===== config.mk =====
export PLATFORM = ihp-sg13g2
export DESIGN_NAME = s_p_buffer_flat
export DESIGN_NICKNAME = d
export VERILOG_FILES = /design/src/rtl/s_p_buffer_if.sv /design/src/rtl/s_p_buffer.sv /design/src/flat_wrapper.sv
export SDC_FILE = /design/constraint.sdc
export NUM_CORES = 1
export LEC_CHECK = 0
export ABC_AREA = 1
export BUFFER_PORTS_ARGS = -buffer_cell sg13g2_buf_2
export CORE_ASPECT_RATIO = 0.5
export CORE_MARGIN = 20
export CORE_UTILIZATION = 55
export DETAILED_ROUTE_END_ITERATION = 10
export PLACE_DENSITY = 0.82
export SYNTH_ARGS = -nofsm -noshare
export SYNTH_HDL_FRONTEND = slang
export SYNTH_SLANG_ARGS = --single-unit

===== constraint.sdc =====
create_clock -name clk -period 1.45 [get_ports clk]
set_clock_uncertainty 0.2 [all_clocks]
set_input_delay 0.435 -clock clk [delete_from_list [all_inputs] [get_ports clk]]
set_output_delay 0.435 -clock clk [all_outputs]
set_load 0.01 [all_outputs]

===== src/rtl/s_p_buffer_if.sv =====
// Serial-in / parallel-out frame buffer bus: element stream in, assembled frame out.
// Combinational path: none (signal bundle only).
// Backpressure: in_ready qualifies in_valid; an element moves only when both are high.
interface s_p_buffer_if #(
    parameter int DATA_W = 8,
    parameter int DEPTH  = 13
);
    logic                    in_valid;
    logic [DATA_W-1:0]       in_data;
    logic                    in_ready;
    logic [DEPTH*DATA_W-1:0] par_data;
    logic                    s_p_flag;
    logic [3:0]              count;

    modport master (
        output in_valid, in_data,
        input  in_ready, par_data, s_p_flag, count
    );

    modport slave (
        input  in_valid, in_data,
        output in_ready, par_data, s_p_flag, count
    );
endinterface


===== src/rtl/s_p_buffer.sv =====
// Collects DEPTH serial elements into one parallel frame, pulses s_p_flag, then holds the frame.
// Latency: s_p_flag is high the cycle after the DEPTH-th accept; par_data updates on each accept edge.
// Backpressure: in_ready drops for 1+HOLD_CYCLES cycles after a frame completes; in_valid is ignored then.
module s_p_buffer #(
    parameter int DATA_W      = 8,
    parameter int DEPTH       = 13,
    parameter int HOLD_CYCLES = 8
) (
    input  logic           clk,
    input  logic           rst,
    s_p_buffer_if.slave    bus
);
    localparam int              HW        = (HOLD_CYCLES > 1) ? $clog2(HOLD_CYCLES) : 1;
    localparam logic [HW-1:0]   HOLD_LOAD = HW'(HOLD_CYCLES - 1);
    localparam logic [3:0]      LAST_IDX  = 4'(DEPTH - 1);
    localparam logic [3:0]      FULL_CNT  = 4'(DEPTH);

    typedef enum logic [1:0] {
        FILL = 2'd0,
        FLAG = 2'd1,
        HOLD = 2'd2
    } state_t;

    state_t                  state;
    logic [3:0]              count_q;
    logic [HW-1:0]           hold_cnt;
    logic [DEPTH*DATA_W-1:0] par_q;
    logic                    flag_q;

    always_ff @(posedge clk) begin
        if (rst) begin
            state    <= FILL;
            count_q  <= 4'd0;
            hold_cnt <= '0;
            par_q    <= '0;
            flag_q   <= 1'b0;
        end else begin
            flag_q <= 1'b0;
            case (state)
                FILL: begin
                    if (bus.in_valid) begin
                        for (int k = 0; k < DEPTH; k++) begin
                            if (count_q == 4'(k)) begin
                                par_q[k*DATA_W +: DATA_W] <= bus.in_data;
                            end
                        end
                        count_q <= count_q + 4'd1;
                        if (count_q == LAST_IDX) begin
                            state  <= FLAG;
                            flag_q <= 1'b1;
                        end
                    end
                end
                FLAG: begin
                    state    <= HOLD;
                    hold_cnt <= HOLD_LOAD;
                end
                HOLD: begin
                    // count stays at DEPTH so the controller can still read a full frame
                    if (hold_cnt == '0) begin
                        state   <= FILL;
                        count_q <= 4'd0;
                    end else begin
                        hold_cnt <= hold_cnt - 1'b1;
                    end
                end
                default: begin
                    state    <= FILL;
                    count_q  <= 4'd0;
                    hold_cnt <= '0;
                end
            endcase
        end
    end

    assign bus.in_ready = (state == FILL);
    assign bus.par_data = par_q;
    assign bus.s_p_flag = flag_q;
    assign bus.count    = count_q;

    // FULL_CNT documents the count value held through FLAG/HOLD; unused in logic otherwise
    logic unused_full;
    assign unused_full = (count_q == FULL_CNT);
endmodule


===== src/flat_wrapper.sv =====
// flat-port wrapper written by rule: the top's interface ports become plain ports
module s_p_buffer_flat 
#(
    parameter int DATA_W      = 8,
    parameter int DEPTH       = 13,
    parameter int HOLD_CYCLES = 8
)
  (clk, rst, bus_in_valid, bus_in_data, bus_in_ready, bus_par_data, bus_s_p_flag, bus_count);
  s_p_buffer_if #(.DATA_W(DATA_W), .DEPTH(DEPTH)) bus_i ();
  input  logic clk;
  input  logic rst;
  input wire logic [$bits(bus_i.in_valid)-1:0] bus_in_valid;
  input wire logic [$bits(bus_i.in_data)-1:0] bus_in_data;
  output wire logic [$bits(bus_i.in_ready)-1:0] bus_in_ready;
  output wire logic [$bits(bus_i.par_data)-1:0] bus_par_data;
  output wire logic [$bits(bus_i.s_p_flag)-1:0] bus_s_p_flag;
  output wire logic [$bits(bus_i.count)-1:0] bus_count;
  assign bus_i.in_valid = bus_in_valid;
  assign bus_i.in_data = bus_in_data;
  assign bus_in_ready = bus_i.in_ready;
  assign bus_par_data = bus_i.par_data;
  assign bus_s_p_flag = bus_i.s_p_flag;
  assign bus_count = bus_i.count;
  s_p_buffer #(.DATA_W(DATA_W), .DEPTH(DEPTH), .HOLD_CYCLES(HOLD_CYCLES)) u_core (.clk(clk), .rst(rst), .bus(bus_i));
endmodule

==> results of run 1 <==
==> synthesized netlist by cell type <==
| cell | n | area (um^2) |
|---|---|---|
| buf_8 | 2 | 47.2 |
| nor2b_1 | 3 | 27.2 |
| inv_2 | 6 | 43.5 |
| nand3_1 | 14 | 127 |
| nor2_1 | 207 | 1500 |
| buf_2 | 5 | 45.4 |
| dfrbpq_1 | 114 | 5580 |
| nand2_2 | 1 | 10.9 |
| nor3_2 | 56 | 914 |
| nand2_1 | 14 | 102 |
| a21o_1 | 1 | 12.7 |
| buf_1 | 21 | 152 |
| inv_1 | 21 | 114 |
| inv_4 | 7 | 76.2 |
| tiehi | 1 | 7.26 |
| nor3_1 | 44 | 399 |
| a21oi_1 | 14 | 127 |
| a221oi_1 | 1 | 14.5 |
| nor2_2 | 2 | 21.8 |
| nor4_1 | 1 | 10.9 |
| buf_4 | 7 | 102 |
| o21ai_1 | 12 | 109 |
==> repair_timing <==
action	in CTS	in global routing
gates resized for setup	0	5
setup buffers	0	2
endpoints found under the setup margin	0	13
==> power groups by stage <==
| stage | Sequential (W) | Clock, W | Combinational (W) |
|---|---|---|---|
| after CTS | 0.00437 | 0.00459 | 0.000351 |
| after global routing | 0.00437 | 0.00477 | 0.000394 |
| after global placement | 0.00440 | 0 | 0.000338 |
| after detailed placement | 0.00440 | 0 | 0.000347 |
| final | 0.00437 | 0.00458 | 0.000357 |
| after floorplan | 0.00441 | 0 | 0.000181 |
==> metal layers <==
layer	vias to the layer above	track usage, %
Metal4	0	0.208
Metal2	2060	25.2
Metal3	95	15.6
Metal1	2405	-
Metal5	-	0
==> kinds of logic after synthesis <==
| group | Yosys count | share of synthesized area [%] |
|---|---|---|
| AOI/OAI and AO/OA | 28 | 2.75 |
| buffers and inverters | 69 | 6.08 |
| DFF | 114 | 58.5 |
| other | 1 | 0.0760 |
| and+or+nand+nor | 342 | 32.6 |
==> worst max-delay path: stages, from the launching register on <==
cell      delay, ns
dfrbpq_2       0.21
nor2_2         0.09
inv_2          0.06
nor2_2         0.11
buf_2          0.11
nand3_1        0.12
buf_8          0.13
buf_1          0.07
buf_1          0.07
nor2_1         0.05
nor3_1         0.05
==> state kept, by name (all words and copies together), names as in the netlist <==
register,cells
u_core.bus.par_data,104
u_core.bus.count,4
u_core.hold_cnt,3
u_core.bus.s_p_flag,1
u_core.state,2
==> final cells by class <==
class	count	area share, %
sequential	114	41.6
inverter	34	1.80
clock buffer	49	11.2
timing repair buffer	186	13.4
clock inverter	14	0.568
multi-input combinational	370	25.2
tie	114	6.17
==> how the worst max path moves through the flow <==
stage,endpoint,depth (start not counted),startpoint
finish,u_core.bus.par_data[61],10,u_core.state[0]
global route,u_core.bus.par_data[58],10,u_core.state[0]
CTS,bus_in_ready,2,u_core.state[0]
detailed placement,u_core.bus.par_data[74],9,bus_in_valid
global placement,u_core.bus.par_data[62],9,bus_in_valid
floorplan,u_core.bus.par_data[0],4,rst
==> stage by stage <==
| stage | std cells | utilization, % | setup WS [ns] |
|---|---|---|---|
| 2_1_floorplan | 667 | - | 0.109 |
| 3_3_place_gp | 816 | 73.1 | -0.0387 |
| 3_5_place_dp | 816 | 73.1 | -0.0865 |
| 4_1_cts | 879 | 82.9 | 0.00307 |
| 5_1_grt | 881 | 83.1 | -0.00803 |
| 6_report | 881 | 83.1 | 0.0475 |
==> placed cells by master, fill, tap and decap left out, drive strengths merged <==
master / n
o21ai: 12
a21o: 1
nand2: 15
dfrbpq: 114
inv: 48
a221oi: 1
nor4: 1
nor2b: 3
nor2: 209
tiehi: 114
nor3: 100
nand3: 14
a21oi: 14
buf: 235
==> run summary, run 1 <==
Final period util - 96.7%
register cell area after layout - 0.00559 mm^2
Fin Setup TNS - 0 ns
Ports - 121
NetSw - 0.00156 W
Worst R2R Setup Slack - 0.05 ns
failing checks - fanout limit
Post-layout nets - 880
Worst VDD drop - 0.00884 V
reg2reg start - u_core.state[0]
Sw Ratio - 16.7%
WP data required - 1.49 ns
worst reg2reg endpoint - u_core.bus.par_data[61]
worst hold start - u_core.bus.par_data[102]
Max Slew Vio Count - 0
Syn Area/Cell - 17.2 um^2
final total power - 0.00931 W
core box area - 0.0162 mm^2
share of cells above drive strength 1 - 31.3%
sequential power share - 46.9%
worst-path fanout max - 7
register area share after synthesis - 58.5%
total detailed-routing wirelength - 22,500 um
Fill cells - 579
global route overflow - 0
die area - 0.0301 mm^2
routed length on Metal4 - 572 um
Avg WL per Cell - 25.5 um
num tapcells - 0
pwr dens - 694 mW/mm^2
CTS Buf Count - 49
Pint - 0.00775 W
yosys warns - 1
DRC viols - 0
via count - 4,560
All-Layer GR Usage - 9.94%
Comb pwr share - 3.8%
hold depth - 2
critical path arrival - 1.44 ns
vias per cell - 5.18
top layer in use - Metal4
r2r worst-path depth - 10
class of the worst hold path - flip-flop to flip-flop
Max transition margin - 90.3%
die width - 226 um
Hold Path End - u_core.bus.par_data[102]
Setup Viol. Count Final - 0
clock share of power - 49.2%
max-fanout violation count - 1
Clk Latency, worst-skew pair - 0.36 ns
status - complete, but fails checks
hold buffer count at CTS - 0
Yosys reg bits - 114
Mapped Area - 0.00955 mm^2
Hold WS - 0.0868 ns
CP Capture Type - flip-flop
distinct cell type count after synthesis - 22
clock transition at the registers of the reported paths - 0.02 ns
Sink Count - 114
initial antenna violation count - 0
CTS Root Cell - buf_8
first-pass GRT wire length - 33,600 um
count of final hold-check violations - 0
DR WL Metal3 - 9570 um
CP Launch Type - flip-flop
max cap viols - 0
Fmax - 713 MHz
Detail Route Antenna Nets - 0
LEAKAGE - 285 nW
Metal2 wire length - 12,300 um
Area Overhead vs Synth - 40.5%
design area - 0.0134 mm^2
Clock Path Buffers - 3
# diodes - 0
Initial DRT Pass Iterations - 4
Syn Inst Count - 554
Detailed Place HPWL - 16,000 um
DR iter-0 viols - 233
RSZ-0062 raised after global routing - true
GP Congestion - 0.523
Multi-input gate area - 0.00338 mm^2
vias in the first global route - 4,745
htree depth - 5
Least-Margin Pin Slew - 0.244 ns
largest net degree at the start of global routing - 17
PortBufs - 120
Die Ht - 133 um
Tmin final - 1.40 ns
clock tree from TritonCTS - built
FP Rows - 23
kind of critical path - flip-flop to flip-flop
Placed Area - 0.0118 mm^2
Starting Density - 59.1%
Power figures use the tool's default switching activity.
==> inputs of run 2 (changes only) <==
- BUFFER_PORTS_ARGS: -buffer_cell sg13g2_buf_2 -> -buffer_cell sg13g2_buf_4
- MAX_ROUTING_LAYER: default -> Metal4
==> run 2 against run 1 <==
Compared with the run above:
- hold slack worse by 0.028 ns
- via count grew 2.6%
- sequential cell count stayed put
- utilization grew 4.1 points
- non-clock buffer count is 1 lower
- sequential share of layout area decreased by 1.9 points
- final area rose by 4.9%
- maximum frequency fell by 3.0%
- critical path depth fell by 1
- critical path type unchanged
- first-iteration DRC count up 14%
- die area unchanged
- the flow still finishes with violations (fanout limit)
- cell count fell by 0.11%
==> run summary, run 2 (synthesized netlist as in run 1, its figures left out) <==
worst reg2reg endpoint - u_core.bus.par_data[42]
sequential power share - 46.7% (-0.2 points)
Least-Margin Pin Slew - 0.270 ns (+0.0257 ns)
# diodes - 0 (unchanged)
core box area - 0.0162 mm^2 (unchanged)
first-pass GRT wire length - 35,500 um (+5.8%)
NetSw - 0.00159 W (+2.0%)
count of final hold-check violations - 0 (unchanged)
hold depth - 2 (unchanged)
status - complete, but fails checks
Worst R2R Setup Slack - 0.005 ns (-0.04 ns)
Comb pwr share - 4.2% (+0.4 points)
die area - 0.0301 mm^2 (unchanged)
r2r worst-path depth - 9 (-1)
reg2reg start - u_core.state[0]
Area Overhead vs Synth - 47.4%
via count - 4,679 (+2.6%)
WP data required - 1.48 ns (about the same)
Clk Latency, worst-skew pair - 0.37 ns (about the same)
Detailed Place HPWL - 16,400 um (+2.4%)
DR iter-0 viols - 266 (+14%)
RSZ-0062 raised after global routing - true
Worst VDD drop - 0.0111 V (+26%)
worst-path fanout max - 8 (+1)
Finished Core Util - 87.1% (+4.1 points)
Pint - 0.00778 W (+0.36%)
Fill cells - 510 (-12%)
CTS Buf Count - 49 (unchanged)
vias per cell - 5.32 (+2.7%)
Clock Path Buffers - 3 (unchanged)
Initial DRT Pass Iterations - 4 (unchanged)
Final period util - 99.7% (+2.9 points)
commonest non-fill, non-tap cell in the layout - nor2_1
Die Ht - 133 um (unchanged)
Sink Count - 114 (unchanged)
Sw Ratio - 16.9% (+0.22 points)
pwr dens - 666 mW/mm^2 (-4.1%)
initial antenna violation count - 0 (unchanged)
Detail Route Antenna Nets - 0 (unchanged)
Post-layout nets - 879 (-0.11%)
max cap viols - 0 (unchanged)
LEAKAGE - 266 nW (-6.5%)
htree depth - 5 (unchanged)
Setup Viol. Count Final - 0 (unchanged)
max-fanout violation count - 1 (unchanged)
Tmin final - 1.45 ns (+0.0426 ns)
clock share of power - 49.2% (about the same)
All-Layer GR Usage - 14.4% (+4.5 points)
Ports - 121 (unchanged)
worst slack, placed - -0.0808 ns (+0.00578 ns)
flip-flop count of the largest register after layout - 104 (unchanged)
largest net degree at the start of global routing - 17 (unchanged)
clock transition at the registers of the reported paths - 0.02 ns (about the same)
Starting Density - 59.1% (unchanged)
leading cell types in the layout, fill and taps excluded - nor2_1, buf_4, tiehi
Max transition margin - 89.2% (-1.0 points)
CP Launch Point - u_core.state[0]
Fmax - 692 MHz (-3.0%)
num tapcells - 0 (unchanged)
critical path arrival - 1.48 ns (+0.04 ns)
clock tree from TritonCTS - built
DRC viols - 0 (unchanged)
Hold Path End - u_core.bus.par_data[87]
global route overflow - 0 (unchanged)
CP Launch Type - flip-flop
worst hold start - rst
CTS Root Cell - buf_8
total detailed-routing wirelength - 23,500 um (+4.6%)
die width - 226 um (unchanged)
PnR worst setup slack - 0.00481 ns (-0.0426 ns)
FP Rows - 23 (unchanged)
DR WL Metal3 - 9660 um (+0.99%)
failing checks - fanout limit
PortBufs - 120 (unchanged)
share of cells above drive strength 1 - 32.8% (+1.5 points)
Metal2 wire length - 13,000 um (+5.8%)
routed length on Metal4 - 804 um (+41%)
hold buffer count at CTS - 0 (unchanged)
kind of critical path - flip-flop to flip-flop
vias in the first global route - 4,903 (+3.3%)
class of the worst hold path - primary input to flip-flop
Max Slew Vio Count - 0 (unchanged)
Avg WL per Cell - 26.7 um (+4.7%)
GP Congestion - 0.646 (+23%)
CP Capture Type - flip-flop
==> run 2: layer usage <==
| layer | vias to the layer above | GRT usage, % | share of wire [%] |
|---|---|---|---|
| Metal2 | 2142 | 26.7 | 55 |
| Metal3 | 137 | 15.6 | 41 |
| Metal1 | 2400 | - | - |
| Metal5 | - | - | 0 |
| Metal4 | 0 | 0.505 | 3.4 |
==> run 2: critical path, stage by stage (launching register included) <==
cell and delay, ns:
dfrbpq_2 0.19, nor2_2 0.11, inv_2 0.08, nor2_2 0.13
buf_8 0.12, nand3_1 0.14, inv_2 0.11, buf_1 0.11
nor2_1 0.06, nor3_1 0.08
==> run 2: power by group through the flow <==
stage               clock network [W]  registers [W]  logic [W]
finish                        0.00461        0.00437   0.000389
global route                  0.00481        0.00437   0.000424
CTS                           0.00462        0.00437   0.000378
detailed placement                  0        0.00440   0.000370
global placement                    0        0.00440   0.000362
floorplan                           0        0.00441   0.000181
==> run 2: per-stage QoR <==
step           total power [W]  instances  area [um^2]  TNS [ns]  hold WS, ns
4_1_cts                0.00937        874        14000         0       0.0517
3_3_place_gp           0.00476        809        12400     -1.46       0.0811
2_1_floorplan          0.00459        667        10400         0       0.0869
6_report               0.00937        880        14100         0       0.0588
5_1_grt                0.00961        880        14100   -0.0839       0.0497
3_5_place_dp           0.00477        810        12400     -2.94       0.0832
==> run 2: area by class of cell <==
cell class / instances / area (um^2) / share of cell area [%]
Clock buffer: 49 / 1500 / 10.7
Clock inverter: 14 / 76.2 / 0.541
Inverter: 34 / 234 / 1.66
Multi-Input combinational cell: 370 / 3400 / 24.2
Sequential cell: 114 / 5590 / 39.7
Tie cell: 114 / 827 / 5.88
Timing Repair Buffer: 185 / 2440 / 17.4
==> run 2: worst max-delay path by stage <==
| stage | to | slack [ns] | depth (start not counted) |
|---|---|---|---|
| finish | u_core.bus.par_data[42] | 0.005 | 9 |
| global route | u_core.bus.par_data[42] | -0.05 | 9 |
| CTS | bus_in_ready | 0.01 | 2 |
| detailed placement | u_core.bus.par_data[20] | -0.08 | 9 |
| global placement | u_core.bus.par_data[20] | -0.05 | 9 |
| floorplan | u_core.bus.par_data[0] | 0.11 | 4 |
==> run 2: what timing repair did <==
item | 4_1_cts | 5_1_grt
pin swaps | 1 | 1
setup endpoints to repair | 1 | 13
resized for setup | 1 | 7
setup buffers | 1 | 6
==> inputs of run 3 (changes only) <==
- CORE_UTILIZATION: 55 -> 45
- CTS_BUF_LIST: default -> sg13g2_buf_2
- PLACE_DENSITY: 0.82 -> 0.69
==> run 3 against run 2 <==
Compared with the run above:
- the flow still finishes with violations (fanout limit)
- highest routed layer unchanged
- register-to-register slack about the same
- sequential power about the same
- first-iteration DRC count is 9.4% lower
- critical path type unchanged
==> run summary, run 3 (synthesized netlist as in run 1, its figures left out) <==
CP Capture Type - flip-flop
final total power - 0.00631 W (-33%)
kind of critical path - flip-flop to flip-flop
initial antenna violation count - 0 (unchanged)
max-fanout violation count - 1 (unchanged)
pwr dens - 468 mW/mm^2 (-30%)
clock tree from TritonCTS - built
Max transition margin - 90.8% (+1.5 points)
PnR worst setup slack - 0.00225 ns (-0.00256 ns)
Fmax - 691 MHz (-0.18%)
Max Slew Vio Count - 0 (unchanged)
FP Rows - 26 (+13%)
global route overflow - 0 (unchanged)
Placed Cells - 813 (+0.37%)
Detail Route Antenna Nets - 0 (unchanged)
Metal2 wire length - 13,100 um (+0.66%)
Final period util - 99.8% (+0.18 points)
CP Launch Point - u_core.state[0]
CP endpoint - u_core.bus.par_data[14]
commonest non-fill, non-tap cell in the layout - nor2_1
largest net degree at the start of global routing - 17 (unchanged)
CTS Root Cell - buf_2
via count - 4,574 (-2.2%)
Sink Count - 114 (unchanged)
RSZ-0062 raised after global routing - true
PortBufs - 120 (unchanged)
DRC viols - 0 (unchanged)
count of final hold-check violations - 0 (unchanged)
WP data required - 1.54 ns (+0.06 ns)
LEAKAGE - 509 nW (+91%)
Setup Viol. Count Final - 0 (unchanged)
failing checks - fanout limit
Ports - 121 (unchanged)
worst reg2reg endpoint - u_core.bus.par_data[14]
Area Overhead vs Synth - 41.2%
# diodes - 0 (unchanged)
core box area - 0.0202 mm^2 (+25%)
num tapcells - 0 (unchanged)
leading cell types in the layout, fill and taps excluded - nor2_1, buf_4, tiehi
Finished Core Util - 66.8% (-20 points)
total detailed-routing wirelength - 22,400 um (-4.6%)
Finished Layout Cells - 901 (+2.4%)
die area - 0.0352 mm^2 (+17%)
DR WL Metal3 - 8990 um (-6.9%)
Worst R2R Setup Slack - 0.002 ns (about the same)
Tmin final - 1.45 ns (+0.00256 ns)
vias per cell - 5.08 (-4.5%)
worst-path fanout max - 6 (-2)
status - complete, but fails checks
Initial DRT Pass Iterations - 4 (unchanged)
Least-Margin Pin Slew - 0.232 ns (-0.0380 ns)
class of the worst hold path - primary input to flip-flop
htree depth - 5 (unchanged)
worst slack, placed - -0.125 ns (-0.0446 ns)
clock transition at the registers of the reported paths - 0.05 ns (+0.03 ns)
Post-layout nets - 900 (+2.4%)
CP Launch Type - flip-flop
Worst VDD drop - 0.00882 V (-21%)
first-pass GRT wire length - 32,900 um (-7.3%)
share of cells above drive strength 1 - 37.6% (+4.8 points)
Avg WL per Cell - 24.9 um (-6.9%)
Starting Density - 47.3% (-12 points)
flip-flop count of the largest register after layout - 104 (unchanged)
critical path arrival - 1.54 ns (+0.06 ns)
reg2reg start - u_core.state[0]
max cap viols - 0 (unchanged)
GP Congestion - 0.653 (+1.0%)
Clock Path Buffers - 3 (unchanged)
r2r worst-path depth - 10 (+1)
Detailed Place HPWL - 16,700 um (+2.4%)
Clk Latency, worst-skew pair - 0.42 ns (+0.05 ns)
All-Layer GR Usage - 11.5% (-2.9 points)
vias in the first global route - 4,747 (-3.2%)
DR iter-0 viols - 241 (-9.4%)
CTS Buf Count - 49 (unchanged)
Die Ht - 143 um (+7.4%)
routed length on Metal4 - 297 um (-63%)
die width - 246 um (+8.7%)
==> run 3: how the worst min path moves through the flow <==
stage	cells after the start	startpoint	end
after floorplan	2	u_core.hold_cnt[2]	u_core.hold_cnt[2]
after CTS	3	bus_in_data[7]	u_core.bus.par_data[39]
final	3	bus_in_data[2]	u_core.bus.par_data[42]
after global placement	2	u_core.bus.par_data[100]	u_core.bus.par_data[100]
after detailed placement	2	u_core.bus.par_data[100]	u_core.bus.par_data[100]
after global routing	3	bus_in_data[0]	u_core.bus.par_data[24]
==> run 3: critical path, stage by stage, from the launching register on <==
cell	delay [ns]
dfrbpq_2	0.21
nor2_2	0.08
buf_2	0.11
inv_4	0.03
nor2_2	0.11
buf_2	0.13
nand3_1	0.13
buf_8	0.14
buf_8	0.08
nor2_2	0.06
nor3_2	0.04
==> run 3: where the power goes <==
| group | total, W | internal [W] | switching (W) |
|---|---|---|---|
| clock | 0.00156 | 0.000690 | 0.000872 |
| sequential | 0.00434 | 0.00432 | 0.0000247 |
| combinational | 0.000410 | 0.000164 | 0.000246 |
==> run 3: stage by stage <==
| step | hold WS, ns | area, um^2 | TNS (ns) |
|---|---|---|---|
| 6_report | 0.0493 | 13500 | 0 |
| 5_1_grt | 0.00421 | 13500 | -0.597 |
| 4_1_cts | 0.0167 | 12900 | -0.00468 |
| 3_5_place_dp | 0.0858 | 12400 | -4.47 |
| 3_3_place_gp | 0.0831 | 12400 | -3.01 |
| 2_1_floorplan | 0.0869 | 10400 | 0 |
==> run 3: metal layers <==
layer,part of all wire (%),GRT usage [%]
Metal2,59,21.7
Metal3,40,12.4
Metal4,1.3,0
Metal5,0,-
==> run 3: final cells by class <==
class	count	area, um^2
Tie cell	114	827
Inverter	34	278
Clock inverter	14	76.2
Timing Repair Buffer	206	2710
Sequential cell	114	5620
Clock buffer	49	445
Fill cell	1000	6710
Multi-Input combinational cell	370	3530
==> run 3: repair_timing <==
| item | in CTS | in global routing |
|---|---|---|
| pin swaps | 1 | 9 |
| resized for setup | 6 | 69 |
| gates cloned | 0 | 0 |
| setup buffers | 1 | 21 |
| endpoints found under the setup margin | 5 | 90 |
| hold buffers | 0 | 3 |
| endpoints found under the hold margin | 0 | 4 |
